==> config.mk <==
export PLATFORM = asap7
export DESIGN_NAME = sparc_exu_addsub_pwrctl_flat
export DESIGN_NICKNAME = d
export VERILOG_FILES = /design/src/rtl/sparc_exu_addsub_pwrctl_pkg.sv /design/src/rtl/sparc_exu_addsub_pwrctl_if.sv /design/src/rtl/sparc_exu_pwrctl_satcnt.sv /design/src/rtl/sparc_exu_addsub_pwrctl.sv /design/src/flat_wrapper.sv
export SDC_FILE = /design/constraint.sdc
export NUM_CORES = 1
export LEC_CHECK = 0
export ABC_CLOCK_PERIOD_IN_PS = 480
export BUFFER_PORTS_ARGS = -buffer_cell BUFx2_ASAP7_75t_R
export CAP_MARGIN = 20
export CORE_MARGIN = 1
export CORE_UTILIZATION = 53
export CORNER = BC
export DETAILED_ROUTE_END_ITERATION = 6
export PLACE_DENSITY = 0.81
export SETUP_SLACK_MARGIN = 30.0
export SYNTH_ARGS = -nofsm -noshare
export SYNTH_HDL_FRONTEND = slang
export SYNTH_SLANG_ARGS = --single-unit
export TNS_END_PERCENT = 10
==> constraint.sdc <==
# times in ps, capacitances in fF
create_clock -name rclk -period 480 [get_ports rclk]
set_input_delay 24 -clock rclk [delete_from_list [all_inputs] [get_ports rclk]]
set_output_delay 24 -clock rclk [all_outputs]
set_load 1 [all_outputs]
==> src/rtl/sparc_exu_addsub_pwrctl_pkg.sv <==
// EXU add/sub power sequencer: state encoding and per-state output decode.
// Shared by the sequencer top and its interface.
package sparc_exu_pwr_pkg;

  localparam int IDLE_W_DEF   = 8;
  localparam int WAKE_MIN_DEF = 4;

  typedef enum logic [2:0] {
    ST_ON      = 3'd0,
    ST_SAVE    = 3'd1,
    ST_CGATE   = 3'd2,
    ST_SLEEP   = 3'd3,
    ST_WAKE    = 3'd4,
    ST_RESTORE = 3'd5
  } pwr_st_e;

  typedef struct packed {
    logic cen;
    logic nsleep;
    logic save;
    logic nrestore;
    logic iso_en;
    logic stall_d;
    logic on_l;
  } pwr_out_t;

  localparam pwr_out_t OUT_ON      = 7'b1101000;
  localparam pwr_out_t OUT_SAVE    = 7'b1111011;
  localparam pwr_out_t OUT_CGATE   = 7'b0101111;
  localparam pwr_out_t OUT_SLEEP   = 7'b0001111;
  localparam pwr_out_t OUT_WAKE    = 7'b0101111;
  localparam pwr_out_t OUT_RESTORE = 7'b0100111;

  function automatic pwr_out_t st_decode(input pwr_st_e s);
    pwr_out_t o;
    o = OUT_ON;
    unique case (s)
      ST_ON:      o = OUT_ON;
      ST_SAVE:    o = OUT_SAVE;
      ST_CGATE:   o = OUT_CGATE;
      ST_SLEEP:   o = OUT_SLEEP;
      ST_WAKE:    o = OUT_WAKE;
      ST_RESTORE: o = OUT_RESTORE;
      default:    o = OUT_ON;
    endcase
    return o;
  endfunction

endpackage

==> src/rtl/sparc_exu_addsub_pwrctl_if.sv <==
// Control bundle between decode/power switch and the add/sub sequencer.
// Stats ports exist only with SPARC_EXU_PWRCTL_STATS_EN defined.
interface sparc_exu_addsub_pwrctl_if #(
  parameter int IDLE_W = 8
);
  logic              pwr_en;
  logic [IDLE_W-1:0] idle_thresh;
  logic              addsub_req_d;
  logic              pwr_good;
  logic              cen;
  logic              nsleep;
  logic              save;
  logic              nrestore;
  logic              iso_en;
  logic              stall_d;
  logic              addsub_on_l;
`ifdef SPARC_EXU_PWRCTL_STATS_EN
  logic [31:0]       sleep_cyc;
  logic [15:0]       wake_cnt_tot;

  modport master (
    output pwr_en, idle_thresh,
    output addsub_req_d, pwr_good,
    input  cen, nsleep, save,
    input  nrestore, iso_en,
    input  stall_d, addsub_on_l,
    input  sleep_cyc, wake_cnt_tot
  );

  modport slave (
    input  pwr_en, idle_thresh,
    input  addsub_req_d, pwr_good,
    output cen, nsleep, save,
    output nrestore, iso_en,
    output stall_d, addsub_on_l,
    output sleep_cyc, wake_cnt_tot
  );
`else
  modport master (
    output pwr_en, idle_thresh,
    output addsub_req_d, pwr_good,
    input  cen, nsleep, save,
    input  nrestore, iso_en,
    input  stall_d, addsub_on_l
  );

  modport slave (
    input  pwr_en, idle_thresh,
    input  addsub_req_d, pwr_good,
    output cen, nsleep, save,
    output nrestore, iso_en,
    output stall_d, addsub_on_l
  );
`endif
endinterface

==> src/rtl/sparc_exu_pwrctl_satcnt.sv <==
// Saturating up-counter with synchronous clear (clear wins).
// Used for the idle and wake interval counters.
module sparc_exu_pwrctl_satcnt #(
  parameter int W = 8
) (
  input  logic         clk,
  input  logic         rst_n,
  input  logic         i_clr,
  input  logic         i_inc,
  output logic [W-1:0] o_cnt
);

  logic [W-1:0] r_cnt;

  always_ff @(posedge clk or negedge rst_n) begin
    if (!rst_n) begin
      r_cnt <= '0;
    end else if (i_clr) begin
      r_cnt <= '0;
    end else if (i_inc && !(&r_cnt)) begin
      r_cnt <= r_cnt + 1'b1;
    end
  end

  assign o_cnt = r_cnt;

endmodule

==> src/rtl/sparc_exu_addsub_pwrctl.sv <==
// Add/sub unit power sequencer: idle -> save -> clock gate -> rail off, and back.
// Optional stats counters: define SPARC_EXU_PWRCTL_STATS_EN.
module sparc_exu_addsub_pwrctl
  import sparc_exu_pwr_pkg::*;
#(
  parameter int IDLE_W   = IDLE_W_DEF,
  parameter int WAKE_MIN = WAKE_MIN_DEF,
  parameter int WAKE_W   = 3
) (
  input  logic rclk,
  input  logic arst_l,
  sparc_exu_addsub_pwrctl_if.slave bus
);

  if ((1 << WAKE_W) <= WAKE_MIN) begin : g_bad_wake_w
    $error("WAKE_W too narrow for WAKE_MIN");
  end

  pwr_st_e           r_state;
  pwr_st_e           w_nxt;
  pwr_out_t          r_out;
  logic [IDLE_W-1:0] w_idle_cnt;
  logic [WAKE_W-1:0] w_wake_cnt;
  logic [IDLE_W:0]   w_idle_inc;
  logic              w_in_on;
  logic              w_in_wake;
  logic              w_go_save;
  logic              w_abort;
  logic              w_wake_ok;

  assign w_in_on   = (r_state == ST_ON);
  assign w_in_wake = (r_state == ST_WAKE);

  sparc_exu_pwrctl_satcnt #(.W(IDLE_W)) u_idle (
    .clk   (rclk),
    .rst_n (arst_l),
    .i_clr (!w_in_on || bus.addsub_req_d),
    .i_inc (1'b1),
    .o_cnt (w_idle_cnt)
  );

  sparc_exu_pwrctl_satcnt #(.W(WAKE_W)) u_wake (
    .clk   (rclk),
    .rst_n (arst_l),
    .i_clr (!w_in_wake),
    .i_inc (1'b1),
    .o_cnt (w_wake_cnt)
  );

  // Count includes the current idle cycle, so compare idle_cnt+1.
  assign w_idle_inc = {1'b0, w_idle_cnt} + 1'b1;

  assign w_go_save = bus.pwr_en
                  && (|bus.idle_thresh)
                  && !bus.addsub_req_d
                  && (w_idle_inc >= {1'b0, bus.idle_thresh});

  assign w_abort = bus.addsub_req_d || !bus.pwr_en;

  assign w_wake_ok = bus.pwr_good
                  && (w_wake_cnt >= WAKE_W'(WAKE_MIN - 1));

  always_comb begin
    w_nxt = r_state;
    unique case (r_state)
      ST_ON: begin
        if (w_go_save) w_nxt = ST_SAVE;
      end
      ST_SAVE: begin
        w_nxt = w_abort ? ST_ON : ST_CGATE;
      end
      ST_CGATE: begin
        w_nxt = w_abort ? ST_ON : ST_SLEEP;
      end
      ST_SLEEP: begin
        if (w_abort) w_nxt = ST_WAKE;
      end
      ST_WAKE: begin
        if (w_wake_ok) w_nxt = ST_RESTORE;
      end
      ST_RESTORE: begin
        w_nxt = ST_ON;
      end
      default: begin
        w_nxt = ST_ON;
      end
    endcase
  end

  always_ff @(posedge rclk or negedge arst_l) begin
    if (!arst_l) begin
      r_state <= ST_ON;
      r_out   <= OUT_ON;
    end else begin
      r_state <= w_nxt;
      r_out   <= st_decode(w_nxt);
    end
  end

  assign bus.cen         = r_out.cen;
  assign bus.nsleep      = r_out.nsleep;
  assign bus.save        = r_out.save;
  assign bus.nrestore    = r_out.nrestore;
  assign bus.iso_en      = r_out.iso_en;
  assign bus.stall_d     = r_out.stall_d;
  assign bus.addsub_on_l = r_out.on_l;

`ifdef SPARC_EXU_PWRCTL_STATS_EN
  logic [15:0] r_wake_tot;

  sparc_exu_pwrctl_satcnt #(.W(32)) u_sleep_cyc (
    .clk   (rclk),
    .rst_n (arst_l),
    .i_clr (1'b0),
    .i_inc (!r_out.nsleep),
    .o_cnt (bus.sleep_cyc)
  );

  always_ff @(posedge rclk or negedge arst_l) begin
    if (!arst_l) begin
      r_wake_tot <= '0;
    end else if (r_state == ST_SLEEP && w_nxt == ST_WAKE) begin
      r_wake_tot <= r_wake_tot + 1'b1;
    end
  end

  assign bus.wake_cnt_tot = r_wake_tot;
`endif

endmodule

==> src/flat_wrapper.sv <==
// flat-port wrapper written by rule: the top's interface ports become plain ports
module sparc_exu_addsub_pwrctl_flat import sparc_exu_pwr_pkg::*;
#(
  parameter int IDLE_W   = IDLE_W_DEF,
  parameter int WAKE_MIN = WAKE_MIN_DEF,
  parameter int WAKE_W   = 3
)
  (rclk, arst_l, bus_pwr_en, bus_idle_thresh, bus_addsub_req_d, bus_pwr_good, bus_cen, bus_nsleep, bus_save, bus_nrestore, bus_iso_en, bus_stall_d, bus_addsub_on_l);
  sparc_exu_addsub_pwrctl_if #(.IDLE_W(IDLE_W)) bus_i ();
  input  logic rclk;
  input  logic arst_l;
  input wire logic [$bits(bus_i.pwr_en)-1:0] bus_pwr_en;
  input wire logic [$bits(bus_i.idle_thresh)-1:0] bus_idle_thresh;
  input wire logic [$bits(bus_i.addsub_req_d)-1:0] bus_addsub_req_d;
  input wire logic [$bits(bus_i.pwr_good)-1:0] bus_pwr_good;
  output wire logic [$bits(bus_i.cen)-1:0] bus_cen;
  output wire logic [$bits(bus_i.nsleep)-1:0] bus_nsleep;
  output wire logic [$bits(bus_i.save)-1:0] bus_save;
  output wire logic [$bits(bus_i.nrestore)-1:0] bus_nrestore;
  output wire logic [$bits(bus_i.iso_en)-1:0] bus_iso_en;
  output wire logic [$bits(bus_i.stall_d)-1:0] bus_stall_d;
  output wire logic [$bits(bus_i.addsub_on_l)-1:0] bus_addsub_on_l;
  assign bus_i.pwr_en = bus_pwr_en;
  assign bus_i.idle_thresh = bus_idle_thresh;
  assign bus_i.addsub_req_d = bus_addsub_req_d;
  assign bus_i.pwr_good = bus_pwr_good;
  assign bus_cen = bus_i.cen;
  assign bus_nsleep = bus_i.nsleep;
  assign bus_save = bus_i.save;
  assign bus_nrestore = bus_i.nrestore;
  assign bus_iso_en = bus_i.iso_en;
  assign bus_stall_d = bus_i.stall_d;
  assign bus_addsub_on_l = bus_i.addsub_on_l;
  sparc_exu_addsub_pwrctl #(.IDLE_W(IDLE_W), .WAKE_MIN(WAKE_MIN), .WAKE_W(WAKE_W)) u_core (.rclk(rclk), .arst_l(arst_l), .bus(bus_i));
endmodule
; ---- After elaboration in Yosys (flattened, before gate mapping)
; Cells that the tools add are included.
[op_classes]
div_mod_pow = 0
add_sub_neg = 3
shift = 0
mul = 0
magnitude_cmp = 2
reduce_logical = 14
n_bitwise = 0
eq_ne = 11
mux = 11
[op_table]
columns = op, count
row1 = $pmux W7 S4, 1
row2 = $mux W8, 2
row3 = $mux W3, 5
row4 = $pmux W3 S5, 1
row5 = $eq A3 B2 Y1 const B, 4
row6 = $add A8 B1 Y9 const B, 1
row7 = $eq A3 B3 Y1 const B, 3
row8 = $ge A9 B8 Y1, 1
row9 = $add A8 B1 Y8 const B, 1
row10 = $reduce_and A8 Y1, 1
row11 = $reduce_or A8 Y1, 1
row12 = $eq A3 B1 Y1 const B, 2
row13 = $logic_and A1 B1 Y1, 4
row14 = $mux W2, 2
row15 = $ne A2 B2 Y1 const B, 2
row16 = $add A3 B1 Y3 const B, 1
row17 = $ge A3 B2 Y1 const B, 1
row18 = $logic_not A1 Y1, 3
row19 = $logic_not A3 Y1, 1
row20 = $reduce_and A3 Y1, 1
row21 = $logic_or A1 B1 Y1, 2
row22 = $reduce_or A2 Y1, 1
[totals]
output_inout_bits = 7
latchBits = 0
in_bits = 13
memories = 0
mem_bits_rw = 0
rom_bits = 0
ff_bits = 21

; ---- Longest topological paths before layout
; Gate-level depths: netlist (run 1).
[depth]
word_depth = 9
ltp_mapped = 8
depth_no_buf = 6

; ---- Cells and area by module
; From an unflattened synthesis (run 1), not the netlist that was laid out.
[unflattened]
hier_cells = 152
area_unflattened_um2 = 20.558
[by_module_without_submodules]
columns = mod, n_inst, area_each_um2, cells_per_inst, seq_area_each_um2
row1 = sparc_exu_addsub_pwrctl, 1, 11.897, 93, 3.412
row2 = sparc_exu_pwrctl_satcnt at u_core.u_idle, 1, 6.430, 43, 3.033
row3 = sparc_exu_pwrctl_satcnt at u_core.u_wake, 1, 2.231, 16, 1.137

; ---- Worst setup path after synthesis (run 1)
; No wires, ideal clock.
[synth_timing]
kind = register to register
from = reg u_core.u_idle.r_cnt[2], in the netlist u_core.u_idle.o_cnt[2]
to = reg u_core.r_out, in the netlist u_core.bus.addsub_on_l
setup_slack_ps = 242.3
t_arrival_ps = 222.8
stages_incl_launch_ff = 8
required_time_ps = 465.2
period_less_slack_ps = 237.7
path_cell_list = DFFASRHQNx1 > OR5x1 > BUFx6f > NOR2x2 > FAx1 > AOI21x1 > AND5x2 > AO221x2
[synth_between]
elab_chain_len = 8
[synth_lines]
columns = item, line
row1 = "start, declared", sparc_exu_pwrctl_satcnt.sv:13  ; logic [W-1:0] r_cnt;
row2 = "start signal, assigned", sparc_exu_pwrctl_satcnt.sv:21  ; r_cnt <= r_cnt + 1'b1;
row3 = $add A8 B1 Y9 (*), sparc_exu_addsub_pwrctl.sv:51  ; assign w_idle_inc = {1'b0, w_idle_cnt} + 1'b1;
row4 = $ge A9 B8 Y1 (*), sparc_exu_addsub_pwrctl.sv:56  ; && (w_idle_inc >= {1'b0, bus.idle_thresh});
row5 = $logic_and A1 B1 Y1 (*), sparc_exu_addsub_pwrctl.sv:56
row6 = $mux W3 (*), sparc_exu_addsub_pwrctl.sv:67  ; if (w_go_save) w_nxt = ST_SAVE;
row7 = $pmux W3 S5 (*), sparc_exu_addsub_pwrctl.sv:65  ; unique case (r_state)
row8 = $eq A3 B2 Y1 or $eq A3 B3 Y1 (tied branches), sparc_exu_addsub_pwrctl_pkg.sv:37  ; unique case (s)
row9 = $reduce_or A2 Y1 (no line), n/a
row10 = $pmux W7 S4 (*), sparc_exu_addsub_pwrctl_pkg.sv:37
row11 = "end signal, assigned", sparc_exu_addsub_pwrctl.sv:96  ; r_out <= st_decode(w_nxt);
row12 = "end, declared", sparc_exu_addsub_pwrctl.sv:21  ; pwr_out_t r_out;
; Every way passes the cells marked *; elsewhere a longest branch is shown, timed or not.
; A chain may end at the register's enable or synchronous reset.

; ---- Final worst setup path (run 1)
[layout_timing]
from = reg u_core.u_idle.r_cnt[0], in the netlist u_core.u_idle.o_cnt[0]
to = reg u_core.r_out, in the netlist u_core.bus.addsub_on_l
; Same word-level chain as after synthesis.

==> run summary, run 1 <==
number of global-route vias before repair - 1164
gr ovfl total - 0
grt M3 use - 13.8%
Overall Global Routing Usage - 6.22%
dpl hpwl - 234 µm
die area - 60.4 µm²
Max transition margin - 77.9%
area of the multi-input gates - 8.85 µm²
via count - 1163
Post-CTS Setup Repair Bufs - 0
final worst slack - 208 ps
main flop type after synthesis - DFFASRHQNx1
CTS tree - built
first-pass GRT wire length - 481 µm
DRT iter0 DRCs - 15
RSZ-0062 raised after global routing - false
YS warnings - 1
die extent in y - 7.77 µm
Seq/Total Area, Yosys - 42.9%
Post-Syn Instances - 119
fmax - 3680 MHz
top cells by area, synth - DFFASRHQNx1, OA21x2, INVx1
CTS max path bufs - 2
final setup fails - 0
Final nets - 175
M4 WL post-DR - 24 µm
WL final - 277 µm
post-synth top area cell - DFFASRHQNx1
Worst setup SP type - flop
# fillers - 162
Sequential cell area - 7.58 µm²
Setup crit end kind - flop
status - complete, no violations
1st-pass router iterations - 3
async set-reset flop share out of synthesis - 100%
RD Place Congestion - 0.495
worst-path fanout max - 8
largest net degree at the start of global routing - 21
WP data arrival - 293 ps
drt drc - 0
grt peak-use layer - M3
WP data required - 501 ps
die span in x - 7.77 µm
DRT antenna net count - 0
Worst-Skew Late Latency - 33 ps
most frequent cell after synthesis - DFFASRHQNx1
I/O Pins - 20
Synth top cells by count - DFFASRHQNx1, INVx1, OA21x2
final number of hold-violating endpoints - 0
syn avg cell area - 0.148 µm²
PortBufs - 19
CTS Buf Count - 3
Yosys top cell area share - 42.9%
wire length per cell - 1.37 µm
Pwr per Cell Area - 4400 mW/mm²
pre-CTS setup slack - 213 ps
Post-Syn Area - 17.7 µm²
GR Util M4 - 2.03%
clock slew at reported path FFs - 24 ps
Pins Over Slew Limit - 0
H-Tree Depth - 1
M2 WL - 90 µm
Area Overhead vs Synth - 20.5%
M3 wire length - 151 µm
Cell variety after synth - 32
Worst Hold Class - input pin to flop
CTS Root Cell - BUFx2
peak supply drop - 0.00262 V
GR Layer Usage M2 - 11.9%
layout cell share with drive strength beyond 1 - 36.9%
DR vias/cell - 5.76
flip-flop and latch count after synthesis - 20
WS Path Type - flop to flop
TritonCTS Sinks - 20
row cnt - 21
Worst-Margin Slew - 70.7 ps
antenna fix cells - 0
post-layout min period - 272 ps
fin crit share - 56.6%
core area - 32.5 µm²
Final Skew - 2.25 ps
leak pwr - 10.2 nW
Initial Utilization - 54.4%
Fin Setup TNS - 0 ps
max-capacitance violation count - 0
## where the power goes
group / internal [mW] / total, mW / switching (mW) / leakage, nW
clock network: 0.0178 / 0.0365 / 0.0187 / 0.283
registers: 0.0389 / 0.0407 / 0.00180 / 2.10
logic: 0.00786 / 0.0164 / 0.00856 / 7.78
total: 0.0646 / 0.0937 / 0.0290 / 10.2
## placed cells by master, fill, tap and decap left out, drive strengths merged, types with 3 or more instances in the layout
master	n
AO21	5
AND3	3
NOR2	7
INV	19
DFFASRHQN	20
NAND2	7
XNOR2	4
OR3	4
BUF	25
OR2	4
TIEHI	20
OA21	15
XOR2	3
## path summary, 6_finish.rpt
check | end | slack (ps) | startpoint | depth (start not counted)
max in group asynchronous | u_core.bus.cen$_DFF_PN1_ | 438 | arst_l | 2
setup reg to reg | u_core.bus.addsub_on_l$_DFF_PN0_ | 208 | u_core.u_idle.o_cnt[0]$_DFFE_PN0P_ | 6
hold reg to reg | u_core.u_wake.o_cnt[2]$_DFFE_PN0P_ | 51 | u_core.r_state[2]$_DFF_PN0_ | 1
hold / removal | u_core.bus.nrestore$_DFF_PN1_ | 6 | bus_pwr_good | 3
setup / recovery | u_core.bus.addsub_on_l$_DFF_PN0_ | 208 | u_core.u_idle.o_cnt[0]$_DFFE_PN0P_ | 6
min in group asynchronous | u_core.u_idle.o_cnt[0]$_DFFE_PN0P_ | 6 | arst_l | 2
## logic make-up after synthesis
| logic type | synth area share [%] |
|---|---|
| DFF | 42.9 |
| buffers and inverters | 6.77 |
| AOI/OAI and AO/OA | 21.0 |
| and+or+nand+nor | 21.5 |
| other | 0.248 |
| adders and majority gates | 1.16 |
| xor gates and xnor gates | 6.44 |
## registers in the layout (all words and copies together) (netlist names)
register / flops
u_core.u_wake.o_cnt: 3
u_core.bus.nrestore: 1
u_core.bus.iso_en: 1
u_core.bus.save: 1
u_core.r_state: 3
u_core.bus.cen: 1
u_core.u_idle.o_cnt: 8
u_core.bus.addsub_on_l: 1
u_core.bus.nsleep: 1
## what timing repair did
action / 4_1_cts / 5_1_grt
hold buffers: 2 / 0
hold endpoints to repair: 18 / 0
resized for setup: 0 / 0
## layout make-up
class                      instances  share of cell area (%)
inverter                          19                    3.90
timing repair buffer              21                    7.19
tie                               20                    4.11
multi-input combinational         76                    41.6
sequential                        20                    35.6
clock buffer                       4                    1.85
tap                               42                    5.75
## through the flow
step	total power, mW	hold slack, ps	area, µm²	util, %	std cells
final	0.0937	5.51	21.3	65.6	202
after global routing	0.0970	2.99	21.3	65.6	202
after CTS	0.0945	4.75	21.3	65.6	202
after detailed placement	0.0580	33.4	20.7	63.9	196
after global placement	0.0577	33.2	20.7	63.9	196
after floorplan	0.0533	-1.79	18.5	-	138
## metal layers
metal  part of all wire (%)  vias up
M4                      8.7       13
M5                      4.0        0
M3                       55       57
M7                        0        -
M2                       32      634
M1                        -      459
M6                        0        0
## critical path, cell delays in order, from the launching register on
cell and delay, ps:
DFFASRHQNx1 63, OR5x1 65, NOR2x2 23, FAx1 41, AOI21x1 15, AND5x2 29, AO221x2 21
Power figures use the tool's default switching activity.
==> run 2, diff against run 1 <==
--- a/config.mk
+++ b/config.mk
@@ -5,14 +5,14 @@
 export SDC_FILE = /design/constraint.sdc
 export NUM_CORES = 1
 export LEC_CHECK = 0
-export ABC_CLOCK_PERIOD_IN_PS = 480
+export ABC_CLOCK_PERIOD_IN_PS = 220
 export BUFFER_PORTS_ARGS = -buffer_cell BUFx2_ASAP7_75t_R
 export CAP_MARGIN = 20
 export CORE_MARGIN = 1
-export CORE_UTILIZATION = 53
+export CORE_UTILIZATION = 51
 export CORNER = BC
 export DETAILED_ROUTE_END_ITERATION = 6
-export PLACE_DENSITY = 0.81
+export PLACE_DENSITY = 0.82
 export SETUP_SLACK_MARGIN = 30.0
 export SYNTH_ARGS = -nofsm -noshare
 export SYNTH_HDL_FRONTEND = slang
==> constraint.sdc (replaced) <==
# times in ps, capacitances in fF
create_clock -name rclk -period 220 [get_ports rclk]
set_input_delay 11 -clock rclk [delete_from_list [all_inputs] [get_ports rclk]]
set_output_delay 11 -clock rclk [all_outputs]
set_load 1 [all_outputs]
==> run summary, run 2 (synthesized netlist as in run 1, its figures left out) <==
status - complete, no violations
Initial Utilization - 53.4%
Core Util, Final - 67.6%
Worst-Skew Late Latency - 34 ps
RD Place Congestion - 0.493
number of flip-flops in the largest register - 8
pre-CTS setup slack - 8.35 ps
row cnt - 21
Final nets - 188
Critical Path Source - u_core.u_idle.o_cnt[0]$_DFFE_PN0P_
M4 WL post-DR - 31 µm
TritonCTS Sinks - 20
die extent in y - 7.89 µm
Final Power - 209 µW
fmax - 4700 MHz
clock share of power - 38.2%
1st-pass router iterations - 2
RR Startpoint - u_core.u_idle.o_cnt[0]$_DFFE_PN0P_
Worst Hold Class - input pin to async pin
M3 wire length - 167 µm
H-Tree Depth - 1
Setup crit end kind - flop
final setup fails - 0
largest net degree at the start of global routing - 18
net switching power - 64.7 µW
number of global-route vias before repair - 1262
worst-path fanout max - 3
Final Skew - 2.51 ps
max-capacitance violation count - 0
DRT antenna net count - 0
Combinational Power Share - 20.6%
# fillers - 169
DR vias/cell - 5.88
CTS Buf Count - 3
CTS Root Cell - BUFx2
sequential power share - 41.2%
placed inst area - 21.4 µm²
RSZ-0062 raised after global routing - true
die area - 62.2 µm²
post-layout min period - 213 ps
Pint - 144 µW
dpl hpwl - 251 µm
WS Path Type - flop to flop
gr ovfl total - 0
Pins Over Slew Limit - 0
CTS tree - built
first-pass GRT wire length - 515 µm
Worst-Margin Slew - 56.2 ps
# placed instances - 204
peak supply drop - 0.00587 V
wire length per cell - 1.41 µm
die span in x - 7.89 µm
final worst slack - 7.46 ps
Overall Global Routing Usage - 6.83%
final number of hold-violating endpoints - 0
fin crit share - 96.6%
Worst setup SP type - flop
via count - 1264
Area Overhead vs Synth - 26.6%
Pwr per Cell Area - 9350 mW/mm²
WL final - 303 µm
core area - 33.1 µm²
PostCTS Resize Cnt - 0
leak pwr - 11.5 nW
most frequent cells in the layout - BUFx2, DFFASRHQNx1, TIEHIx1
most common cell after layout, fill and taps aside - BUFx2
Max transition margin - 82.4%
post-route non-filler standard cell count - 215
PortBufs - 19
WP data arrival - 234 ps
Switching Share - 31.0%
DRT iter0 DRCs - 31
WP data required - 242 ps
drt drc - 0
antenna fix cells - 0
I/O Pins - 20
Final Cell Area - 22.4 µm²
CTS max path bufs - 2
layout cell share with drive strength beyond 1 - 41.6%
clock slew at reported path FFs - 24 ps
M2 WL - 93 µm
[run 2: layout make-up]
type,count,area [µm²],area share (%)
Inverter,19,0.831,3.72
Tap cell,42,1.22,5.48
Sequential cell,20,7.58,33.9
Multi-Input combinational cell,76,8.85,39.6
Tie cell,20,0.875,3.91
Clock buffer,4,0.394,1.76
Timing Repair Buffer,34,2.61,11.7
[run 2: path summary, 6_finish.rpt]
path	end	slack, ps	cells after the start
setup / recovery	u_core.r_state[0]$_DFF_PN0_	7	6
hold / removal	u_core.bus.nrestore$_DFF_PN1_	2	4
setup reg to reg	u_core.r_state[0]$_DFF_PN0_	7	6
hold reg to reg	u_core.u_wake.o_cnt[2]$_DFFE_PN0P_	51	1
max in group asynchronous	u_core.u_idle.o_cnt[5]$_DFFE_PN0P_	171	5
min in group rclk	u_core.r_state[2]$_DFF_PN0_	3	3
[run 2: metrics by stage]
stage	TNS, ps	hold slack [ps]
after floorplan	-45.9	-14.8
after global placement	0	20.3
after detailed placement	0	20.2
after CTS	0	1.05
after global routing	0	0.878
final	0	2.04
[run 2: power groups by stage]
stage          clock network (mW)  logic, mW  registers (mW)
6_report                   0.0799     0.0431          0.0860
5_1_grt                    0.0859     0.0451          0.0862
4_1_cts                    0.0819     0.0430          0.0860
3_5_place_dp                    0     0.0406          0.0889
3_3_place_gp                    0     0.0398          0.0888
2_1_floorplan                   0     0.0259          0.0904
[run 2: what timing repair did]
item,4_1_cts,5_1_grt
endpoints found under the setup margin,3,3
hold endpoints to repair,21,0
setup buffers,1,0
pin swaps,1,0
hold buffers,6,0
[run 2: critical path, cell delays in order, from the launching register on]
cell and delay (ps):
DFFASRHQNx1 46, OR5x1 42, NOR2x2 12, FAx1 38, AOI21x1 16, AND5x2 26, AO221x2 21
[run 2: layer usage]
layer / track usage [%] / share of wire [%]
M6: 0 / 0
M5: 2.59 / 4.0
M2: 12.0 / 31
M3: 16.1 / 55
M4: 2.43 / 10
M7: 0 / 0
==> run 3, diff against run 2 <==
--- a/config.mk
+++ b/config.mk
@@ -9,10 +9,10 @@
 export BUFFER_PORTS_ARGS = -buffer_cell BUFx2_ASAP7_75t_R
 export CAP_MARGIN = 20
 export CORE_MARGIN = 1
-export CORE_UTILIZATION = 51
+export CORE_UTILIZATION = 40
 export CORNER = BC
 export DETAILED_ROUTE_END_ITERATION = 6
-export PLACE_DENSITY = 0.82
+export PLACE_DENSITY = 0.68
 export SETUP_SLACK_MARGIN = 30.0
 export SYNTH_ARGS = -nofsm -noshare
 export SYNTH_HDL_FRONTEND = slang
==> run summary, run 3 (synthesized netlist as in run 1, its figures left out) <==
worst-path fanout max - 7
clock slew at reported path FFs - 25 ps
Worst setup SP type - flop
1st-pass router iterations - 4
Final Skew - 2.45 ps
Slowest-stage cell, CP - DFFASRHQNx1
M4 WL post-DR - 23 µm
final worst slack - 9.79 ps
placed inst area - 21.6 µm²
layout cell share with drive strength beyond 1 - 41.3%
DRT iter0 DRCs - 61
Worst-Margin Slew - 54.0 ps
worst hold slack - 1.81 ps
antenna fix cells - 0
pre-CTS setup slack - 12.0 ps
CTS max path bufs - 2
RSZ-0062 raised after global routing - true
wire length per cell - 1.38 µm
DR vias/cell - 5.65
Max stage delay on crit path - 46 ps
# fillers - 234
H-Tree Depth - 1
M3 wire length - 160 µm
WL final - 304 µm
leak pwr - 11.4 nW
TritonCTS Sinks - 20
first-pass GRT wire length - 519 µm
WP data arrival - 232 ps
post-route non-filler standard cell count - 220
# placed instances - 210
Final Power - 210 µW
Pwr per Cell Area - 9350 mW/mm²
DRT antenna net count - 0
Final nets - 187
number of flip-flops in the largest register - 8
number of global-route vias before repair - 1236
Overall Global Routing Usage - 5.51%
crit-path cells - OR5x1 > BUFx3 > XOR2x2 > AO21x1 > AO31x2 > AO221x2
max-capacitance violation count - 0
die area - 74.8 µm²
WP data required - 242 ps
final setup fails - 0
most frequent cells in the layout - BUFx2, DFFASRHQNx1, TIEHIx1
M2 WL - 103 µm
final number of hold-violating endpoints - 0
peak supply drop - 0.00237 V
CTS Buf Count - 3
Sequential cell area - 7.58 µm²
I/O Pins - 20
CTS Root Cell - BUFx2
Worst Hold Class - input pin to flop
most common cell after layout, fill and taps aside - BUFx2
fin crit share - 95.5%
area of the multi-input gates - 8.85 µm²
drt drc - 0
Setup crit end kind - flop
Pins Over Slew Limit - 0
RD Place Congestion - 0.476
Max transition margin - 83.1%
row cnt - 24
WS Path Type - flop to flop
Initial Utilization - 41.4%
CTS tree - built
die span in x - 8.65 µm
status - complete, no violations
gr ovfl total - 0
via count - 1243
fmax - 4760 MHz
Worst-Skew Late Latency - 34 ps
dpl hpwl - 246 µm
largest net degree at the start of global routing - 18
die extent in y - 8.65 µm
Final Cell Area - 22.5 µm²
post-layout min period - 210 ps
core area - 42.7 µm²
Area Overhead vs Synth - 27.1%
PortBufs - 19
==> run 3: cell count changes in the layout (fill, tap and decap cells not counted) <==
| cell | delta |
|---|---|
| BUFx3 | -1 |
==> run 3: area by class of cell <==
type | count | area share [%]
inverters | 19 | 3.70
flip-flops and latches | 20 | 33.8
multi-input cells | 76 | 39.4
tie cells | 20 | 3.90
repair buffers | 33 | 11.2
clock buffers | 4 | 1.75
well taps | 48 | 6.23
==> run 3: critical path, delay by kind of cell (launching register included) <==
family / cells / cell delay (ps)
XOR/XNOR: 1 / 28
AO/OA/AOI/OAI: 3 / 57
AND/OR/NAND/NOR: 1 / 42
buffers and inverters: 1 / 24
flip-flops: 1 / 46
==> run 3: per-stage QoR <==
stage,TNS [ps],util [%]
detailed placement,0,50.6
floorplan,-45.9,-
global route,0,52.6
CTS,0,52.6
global placement,0,50.6
finish,0,52.6
==> run 3: worst paths after layout <==
| check | start | endpoint | slack (ps) | depth (start not counted) |
|---|---|---|---|---|
| setup reg to reg | u_core.u_idle.o_cnt[0]$_DFFE_PN0P_ | u_core.r_state[0]$_DFF_PN0_ | 10 | 6 |
| hold reg to reg | u_core.r_state[2]$_DFF_PN0_ | u_core.u_wake.o_cnt[2]$_DFFE_PN0P_ | 50 | 1 |
| max in group asynchronous | arst_l | u_core.r_state[1]$_DFF_PN0_ | 172 | 5 |
| setup / recovery | u_core.u_idle.o_cnt[0]$_DFFE_PN0P_ | u_core.r_state[0]$_DFF_PN0_ | 10 | 6 |
| hold / removal | bus_pwr_en | u_core.r_state[2]$_DFF_PN0_ | 2 | 3 |
| min in group asynchronous | arst_l | u_core.bus.cen$_DFF_PN1_ | 3 | 4 |
==> run 3: power breakdown <==
| part | switching (mW) | leakage, nW | total (mW) | internal [mW] |
|---|---|---|---|---|
| Combinational | 0.0227 | 9.00 | 0.0432 | 0.0205 |
| Clock | 0.0418 | 0.283 | 0.0808 | 0.0390 |
| Sequential | 0.00106 | 2.10 | 0.0860 | 0.0849 |
| Total | 0.0656 | 11.4 | 0.210 | 0.144 |
==> run 3: what timing repair did <==
action                                 CTS  global route
pin swaps                                2             0
resized for setup                        0             0
gates cloned                             0             0
endpoints found under the hold margin   21             0
hold buffers                             6             0
setup endpoints to repair                3             3
setup buffers                            0             0
==> run 3: routing by layer <==
layer  share of wire, %  up-vias  GRT usage [%]
M4                  7.6       14           1.74
M2                   34      683           10.5
M1                    -      483              -
M6                    0        0              0
M3                   53       63           11.9
M5                  5.6        0           2.68
M7                    0        -              0
